### config.mk
export PLATFORM = asap7
export DESIGN_NAME = cmult_dot_seq
export DESIGN_NICKNAME = d
export VERILOG_FILES = /design/src/rtl/fxp_pkg.sv /design/src/rtl/fxp_mult.sv /design/src/rtl/cmult_dot_seq.sv
export SDC_FILE = /design/constraint.sdc
export NUM_CORES = 2
export LEC_CHECK = 0
export BUFFER_PORTS_ARGS = -buffer_cell BUFx4_ASAP7_75t_R
export CAP_MARGIN = 5
export CORE_UTILIZATION = 50
export CORNER = WC
export CTS_BUF_LIST = BUFx4_ASAP7_75t_R
export DETAILED_ROUTE_END_ITERATION = 16
export HOLD_SLACK_MARGIN = 10.0
export PLACE_DENSITY_LB_ADDON = 0.3
export SLEW_MARGIN = 40
export SYNTH_ARGS = -nofsm -noshare
export SYNTH_HDL_FRONTEND = slang
export SYNTH_SLANG_ARGS = --single-unit
### constraint.sdc
# times in ps, capacitances in fF
create_clock -name clk -period 2260 [get_ports clk]
set_clock_uncertainty 5 [all_clocks]
set_input_delay 226 -clock clk [delete_from_list [all_inputs] [get_ports clk]]
set_output_delay 226 -clock clk [all_outputs]
set_load 1 [all_outputs]
### src/rtl/fxp_pkg.sv
// Shared fixed-point defaults, sequencer state encoding and saturation limits.
// No logic of its own, so it adds no latency.
// Backpressure does not apply; the package only declares types and constants.
package fxp_pkg;

    localparam int FXP_WIDTH        = 32;
    localparam int FXP_DECIMAL_BITS = 16;

    localparam logic [FXP_WIDTH-1:0] FXP_ONE = FXP_WIDTH'(1) << FXP_DECIMAL_BITS;
    localparam logic [FXP_WIDTH-1:0] FXP_MAX = {1'b0, {(FXP_WIDTH-1){1'b1}}};
    localparam logic [FXP_WIDTH-1:0] FXP_MIN = {1'b1, {(FXP_WIDTH-1){1'b0}}};

    typedef enum logic [1:0] {
        ST_IDLE = 2'd0,
        ST_MUL  = 2'd1,
        ST_DONE = 2'd2
    } seq_state_t;

endpackage

### src/rtl/fxp_mult.sv
// Signed fixed-point multiply of two runtime operands, floor-truncated back to WIDTH bits.
// Purely combinational: zero cycles of latency.
// No handshake; the owning sequencer decides when the result is used.
module fxp_mult
    import fxp_pkg::*;
#(
    parameter int WIDTH        = FXP_WIDTH,
    parameter int DECIMAL_BITS = FXP_DECIMAL_BITS
) (
    input  logic [WIDTH-1:0] a_i,
    input  logic [WIDTH-1:0] b_i,
    output logic [WIDTH-1:0] term_o
);

    logic [2*WIDTH-1:0] prod;
    logic               unused_prod;

    // Explicit sign extension keeps the full-precision product exact in 2*WIDTH bits.
    assign prod = {{WIDTH{a_i[WIDTH-1]}}, a_i} * {{WIDTH{b_i[WIDTH-1]}}, b_i};

    assign term_o      = prod[WIDTH-1+DECIMAL_BITS -: WIDTH];
    assign unused_prod = ^prod;

endmodule

### src/rtl/cmult_dot_seq.sv
// Dot product y = sum C[i]*x[i] through one shared multiplier; C[] runtime loadable (CMULT_DOT_SEQ_SAT_EN: saturating accumulate).
// Latency: accept at edge T, one product per cycle over T+1..T+LEN, out_valid after edge T+LEN.
// Backpressure: in_ready only in IDLE without a config write; result held in DONE until out_ready.
module cmult_dot_seq
    import fxp_pkg::*;
#(
    parameter int WIDTH        = FXP_WIDTH,
    parameter int DECIMAL_BITS = FXP_DECIMAL_BITS,
    parameter int LEN          = 6,
    localparam int CW          = (LEN > 1) ? $clog2(LEN) : 1
) (
    input  logic                 clk,
    input  logic                 rst_n,
    input  logic                 cfg_we,
    input  logic [CW-1:0]        cfg_addr,
    input  logic [WIDTH-1:0]     cfg_data,
    input  logic                 in_valid,
    output logic                 in_ready,
    input  logic [LEN*WIDTH-1:0] x_vec,
    output logic                 out_valid,
    input  logic                 out_ready,
    output logic [WIDTH-1:0]     y_out,
    output logic                 busy
);

    localparam logic [CW:0]   LEN_W    = (CW+1)'(LEN);
    localparam logic [CW-1:0] LAST_IDX = CW'(LEN-1);

    seq_state_t       state_q, state_d;
    logic [WIDTH-1:0] coef_q [LEN];
    logic [WIDTH-1:0] xr_q   [LEN];
    logic [WIDTH-1:0] acc_q, acc_d;
    logic [WIDTH-1:0] y_q, y_d;
    logic [CW-1:0]    idx_q, idx_d;

    logic             accept;
    logic             cfg_hit;
    logic [WIDTH-1:0] term;
    logic [WIDTH-1:0] acc_sum;

    assign in_ready  = (state_q == ST_IDLE) && !cfg_we;
    assign accept    = in_valid && in_ready;
    assign out_valid = (state_q == ST_DONE);
    assign busy      = (state_q != ST_IDLE);
    assign y_out     = y_q;

    // Coefficients only move while IDLE, so a job sees one frozen set from accept to completion.
    assign cfg_hit = cfg_we && (state_q == ST_IDLE) && ({1'b0, cfg_addr} < LEN_W);

    fxp_mult #(
        .WIDTH        (WIDTH),
        .DECIMAL_BITS (DECIMAL_BITS)
    ) u_mult (
        .a_i    (coef_q[idx_q]),
        .b_i    (xr_q[idx_q]),
        .term_o (term)
    );

`ifdef CMULT_DOT_SEQ_SAT_EN
    localparam logic [WIDTH-1:0] SAT_MAX = {1'b0, {(WIDTH-1){1'b1}}};
    localparam logic [WIDTH-1:0] SAT_MIN = {1'b1, {(WIDTH-1){1'b0}}};

    logic [WIDTH:0] sum_ext;

    assign sum_ext = {acc_q[WIDTH-1], acc_q} + {term[WIDTH-1], term};

    // Overflow shows up as disagreement between the guard bit and the result sign bit.
    always_comb begin
        acc_sum = sum_ext[WIDTH-1:0];
        if (sum_ext[WIDTH] != sum_ext[WIDTH-1]) begin
            acc_sum = sum_ext[WIDTH] ? SAT_MIN : SAT_MAX;
        end
    end
`else
    assign acc_sum = acc_q + term;
`endif

    always_comb begin
        state_d = state_q;
        acc_d   = acc_q;
        idx_d   = idx_q;
        y_d     = y_q;
        unique case (state_q)
            ST_IDLE: begin
                if (accept) begin
                    state_d = ST_MUL;
                    acc_d   = '0;
                    idx_d   = '0;
                end
            end
            ST_MUL: begin
                acc_d = acc_sum;
                idx_d = idx_q + CW'(1);
                if (idx_q == LAST_IDX) begin
                    state_d = ST_DONE;
                    y_d     = acc_sum;
                    idx_d   = '0;
                end
            end
            ST_DONE: begin
                if (out_ready) begin
                    state_d = ST_IDLE;
                end
            end
            default: begin
                state_d = ST_IDLE;
            end
        endcase
    end

    always_ff @(posedge clk) begin
        if (!rst_n) begin
            state_q <= ST_IDLE;
            acc_q   <= '0;
            idx_q   <= '0;
            y_q     <= '0;
        end else begin
            state_q <= state_d;
            acc_q   <= acc_d;
            idx_q   <= idx_d;
            y_q     <= y_d;
        end
    end

    always_ff @(posedge clk) begin
        if (!rst_n) begin
            for (int i = 0; i < LEN; i++) begin
                coef_q[i] <= '0;
            end
        end else if (cfg_hit) begin
            coef_q[cfg_addr] <= cfg_data;
        end
    end

    // Operand snapshot; needs no reset because it is always loaded before use.
    always_ff @(posedge clk) begin
        if (accept) begin
            for (int i = 0; i < LEN; i++) begin
                xr_q[i] <= x_vec[i*WIDTH +: WIDTH];
            end
        end
    end

endmodule

* After elaboration in Yosys (flattened, before gate mapping)
Memories as Yosys holds them, arrays and structs flattened. A register that Yosys moved wholly into a read port is not among the register bits.
Cells that the tools add are included.
** Word-level totals
- Register bits after elaboration :: 69
- Bits in writable memories :: 384
- Bits of input ports :: 232
- Logic and storage cells :: 50
- Memories :: 2
** Memories
- coef_q :: words 6, width 32, rd ports 1, clocked after Yosys merged registers in 1, write ports 6, RTL line cmult_dot_seq.sv:30 : logic [WIDTH-1:0] coef_q [LEN];
- xr_q :: words 6, width 32, rd ports 1, clocked after Yosys merged registers in 1, write ports 6, RTL line cmult_dot_seq.sv:31 : logic [WIDTH-1:0] xr_q [LEN];
** Operators by class
- Add/subtract/negate cells :: 2
- Multipliers :: 1
- Order comparisons :: 1
- Equality and inequality tests :: 6
- Mux-type cells :: 22
- Reduce and logical (&&, ||, !) cells :: 12
** Operators with widths (number)
- $mux 32 :: 2
- $pmux 32 s2 :: 1
- $mul 32x32->48 :: 1
- $add 32x32->32 :: 1
- $reduce_or 32->1 :: 1
- $mux 3 :: 7
- $mux 1 :: 7
- $mux 2 :: 3
- $pmux 2 s3 :: 1
- $pmux 3 s2 :: 1
- $logic_and 1x1->1 :: 4
- $ne 2x2->1 const B :: 2
- $reduce_and 2->1 :: 2
- $reduce_bool 2->1 :: 2
- $add 3x1->3 const B :: 1
- $eq 3x3->1 const B :: 1
- $lt 3x3->1 const B :: 1
- $reduce_and 3->1 :: 1
- $eq 2x1->1 const B :: 1
- $eq 2x2->1 const B :: 1
- $logic_not 2->1 :: 1
- $ne 2x1->1 const B :: 1
- $logic_not 1->1 :: 1

* Longest topological paths before layout
- Word-level depth :: 8
- Gate-level depth with buffers :: 52
- Depth with buffers taken out :: 40

* By module
From an unflattened synthesis, not the netlist that was laid out.
** Unflattened totals
- Cell total of the unflattened synthesis :: 7034
- Area total of the unflattened synthesis :: 758.918 µm²
** Modules (own cells, without submodules)
- fxp_mult :: instances 1, cells an instance 4160, area an instance 417.950 µm², seq. area each 0.000 µm²
- cmult_dot_seq :: instances 1, cells an instance 2874, area an instance 340.968 µm², seq. area each 132.970 µm²

* Worst setup path before layout
No wires, ideal clock.
- Path type :: reg-to-reg
- From :: reg (tool-made name)
- To :: reg y_q[30] (netlist: y_out[30])
- Setup time :: 27.3 ps
- Data arrival time :: 2459.6 ps
- Data required time :: 2227.7 ps
- Setup slack :: -231.9 ps
- Cell stages (with the launch flop) :: 52
- Buffers on the path :: 12
- Period minus slack after synthesis :: 2491.9 ps
- Cells stage by stage :: DFFHQNx1 > BUFx12f > BUFx12f > BUFx2 > BUFx2 > BUFx2 > BUFx2 > BUFx2 > BUFx2 > BUFx2 > NAND2x1 > OA211x2 > AO21x1 > AO32x1 > BUFx2 > BUFx2 > NAND2x1 > FAx1 > [16 not listed] > INVx1 > OA21x2 > OA21x2 > OR3x1 > OA211x2 > OAI21x1 > AO21x2 > AO21x1 > XNOR2x1 > XNOR2x2 > OR2x2 > OR2x2 > AO21x1 > OA211x2 > OR4x1 > NAND3x1 > AO32x1 > BUFx3
** RTL lines
- end signal, assigned :: RTL line cmult_dot_seq.sv:121 : y_q <= y_d;
- end, declared :: RTL line cmult_dot_seq.sv:33 : logic [WIDTH-1:0] y_q, y_d;

==> run summary <==
The adder-cell area share of the yosys netlist came out at 0.2341. The count of warnings emitted by yosys came out at 5. The routability-driven placement congestion ratio is about 0.61.

The later-pin clock latency in the skew report came out at approximately 180 ps. The wire length on M2 is 5894 um. The post-place setup slack came out at -23.70 ps. The total power draw is around 2.2 mW. For this configuration, the core starts out at a cell density of 0.5048.

The number of global-route vias before repair is roughly 51000. The highest achievable clock rate is roughly 450 MHz. The synthesis-stage register bit count came out at ~460.

Fill cells in the final layout number just over 8000. The total core area came out at around 0.0015 mm^2. In the synthesized netlist, the number of instances is 6873.

The portion of the clock cycle consumed by the worst path in the final layout came out at 0.9823. Clock-pin slew was measured on the worst setup and hold paths at between 20 and 30 ps. The number of antenna diodes in the final layout is 0. The quantity of I/O buffers inserted on ports is about 270.

The longest clock path from root to sink contains 3 buffers. The maximum fanout along the worst path came out at 45. The commonest register cell after synthesis is DFFHQNx1. For this block, the initial DRC count from the detailed router was roughly 1500.

In this run the tightest slew margin relative to its limit is 0.4167. The total area of multi-input combinational cells is between 500 and 600 um^2. The fraction of layout cells with a size suffix above 1 came out at 0.3262.

The cell area after synthesis came out at approximately 760 um^2. At the worst endpoint, the required time is 2395 ps. The average wire length per cell after detail routing is ~2.4 um.

The total M4 wirelength after detailed routing is ~2300 um. The async set-reset flop share out of synthesis came out at 0. After detailed routing, the number of remaining DRC violations is 0. The via count normalized by instance count came out at 7.275. The post-layout utilization of the core is 0.5389. The HPWL reported at the end of detailed placement is 14640 um.

Yosys attributes the largest share of cell area to FAx1 22%, DFFHQNx1 18%, INVx1 9.6%. For this design, the slowest cell found on the critical path is FAx1. The worst path setup slack after routing is between 40 and 50 ps. The number of H-tree levels came out at 3.

The setup path with the least slack is of type reg -> reg. Of the total synthesized cell area, the portion taken by AND, OR, NAND and NOR gates is 0.2381. Setup repair after global routing could not meet its margin everywhere. Summed over all failing endpoints, the final setup total negative slack is 0 ps. The final hold violation count came out at 0.

The final critical-path required period is around 2200 ps. Counting every net in the synthesized netlist gives roughly 7900. From left edge to right edge, the die measures about 41 um. The slew at the pin closest to its max-slew limit came out at between 150 and 200 ps. By area, the combinational part of the netlist is dominated by simple AND/OR/NAND/NOR gates. The source of the worst hold timing path is x_vec[94]. Once placement completed, the tool counted placed cells totaling between 7000 and 8000. The areal power density over the cells came out at approximately 2700 mW/mm^2. TritonCTS built the clock tree. The post-layout instance count excluding filler cells is between 7000 and 8000. The layout overhead on the synthesized area is 6.752%. The number of pins exceeding their max-slew limit in the final report is 0.

The floorplan row count is approximately 140. The routed design has 18210 um of wire. The number of nets still failing antenna checks after routing came out at 0. The library cell used most frequently in the layout, excluding fill and tap cells, is INVx1. The average instance in the mapped netlist occupies around 0.11 um^2. The total of max-cap violations came out at 0.

Data arrives at the worst endpoint at around 2400 ps. The first global-routing pass estimated 28020 um of wire. The largest total area in the synthesized netlist belongs to FAx1. In the layout the commonest cells are 1657 x INVx1, 808 x FAx1, 733 x AND2x2. The area of the die came out at approximately 0.0017 mm^2. The final setup violation count is 0. The routed wire length on M3 is between 9000 and 10000 um. The peak per-stage delay on the critical path came out at around 120 ps. The flow ran to the end, and the final reports show no timing, DRC or antenna violations.

For this run, the total global-route usage over all layers was measured as 0.1311. The number of buffers inserted during clock tree synthesis is 85. The leakage component of the power came out at roughly 11000 nW. STA classifies the critical path startpoint as a flip-flop.

The xor and xnor area share after synthesis came out at 0.07323. The maximum number of pins on one net before global-route repair is a little over 100. The floorplan die height is roughly 41 um.

The clock sink total is between 400 and 500. The total global routing overflow is 0. The type of the most critical hold path is in -> reg. The worst setup path is captured at a flip-flop. The count of pins on the block boundary is roughly 270. The total number of vias came out at 54640. The first-pass iteration count of the detailed router came out at 4. The maximum VDD drop is between 0.003 and 0.004 V. The share of the yosys chip area belonging to registers came out at 0.1755.

The sequential standard cell area is ~130 um^2. The complex-gate fraction of the synthesized area is 0.1387. Counting distinct cell types in the post-synthesis netlist gives 47.

The cell sitting at the root of the clock tree is a BUFx4. The share of the synthesized area in the top cell type is 0.2177. The final layout contains 8131 nets.
## worst paths after layout
check	cells after the start	slack, ps	end
setup reg to reg	38	40	acc_q[29]$_SDFFE_PN0P_
hold / removal	2	88	xr_q[2][30]$_DFFE_PP_
setup / recovery	38	40	acc_q[29]$_SDFFE_PN0P_
hold reg to reg	2	92	xr_q[3][28]$_DFFE_PP_
## worst max-delay path, delay by kind of cell, from the launching register on
family          cells  cell delay (ps)
simple gates        8              425
xor+xnor            4              233
flops               1              105
fa+ha+maj           5              460
buf+inv            11              522
compound gates     10              408
## synthesized netlist by cell type (55+ instances only)
library cell / number
AND2x2: 734
NOR2x1: 275
INVx1: 1658
MAJx2: 95
AO21x1: 574
XOR2x2: 97
OR2x2: 83
AND3x1: 342
XNOR2x2: 237
OA21x2: 108
OR3x1: 55
OA211x2: 154
FAx1: 808
DFFHQNx1: 456
NAND2x1: 512
BUFx2: 435
## cell families after synthesis
family          Yosys count
buf+inv                2107
fa+ha+maj               903
xor+xnor                345
flops                   456
compound gates         1012
simple gates           2050
## metal layers
layer	track usage	share of wire
M4	0.03312	0.13
M7	0.0005952	0.00049
M5	0.02040	0.023
M2	0.2969	0.32
M3	0.2846	0.52
M6	0	0
## registers in the layout, summed over array words and instances, names as in the netlist, named ones only
| register | flops |
|---|---|
| coef_q | 192 |
| xr_q | 192 |
| acc_q | 32 |
| y_out | 32 |
| idx_q | 3 |
| state_q | 2 |
## where the power goes
| part | total, mW | switching (mW) | internal (mW) | leakage, nW |
|---|---|---|---|---|
| sequential | 0.233 | 0.0138 | 0.218 | 1250 |
| clock | 0.153 | 0.0740 | 0.0788 | 227 |
| combinational | 1.79 | 0.934 | 0.846 | 9220 |
## through the flow
stage | hold WS (ps) | instance area, um^2
CTS | 76.19 | 797.5
detailed placement | 91.59 | 782.7
floorplan | 88.71 | 759.3
finish | 88.47 | 808.9
global route | 67.92 | 808.9
global placement | 91.33 | 777.3
## what timing repair did
action / in CTS / in global routing
setup buffers: 4 / 62
endpoints found under the setup margin: 8 / 22
hold buffers: 0 / 0
resized for setup: 0 / 62
pin swaps: 7 / 69
gates cloned: 0 / 2
## area by class of cell
| cell class | instances | area share |
|---|---|---|
| inverter | 1659 | 0.08976 |
| clock buffer | 124 | 0.01564 |
| tap | 358 | 0.01291 |
| sequential | 456 | 0.1645 |
| clock inverter | 24 | 0.002289 |
| multi-input combinational | 4312 | 0.6423 |
| timing repair buffer | 577 | 0.07260 |
Note: power is estimated with default switching activity, not from simulation.
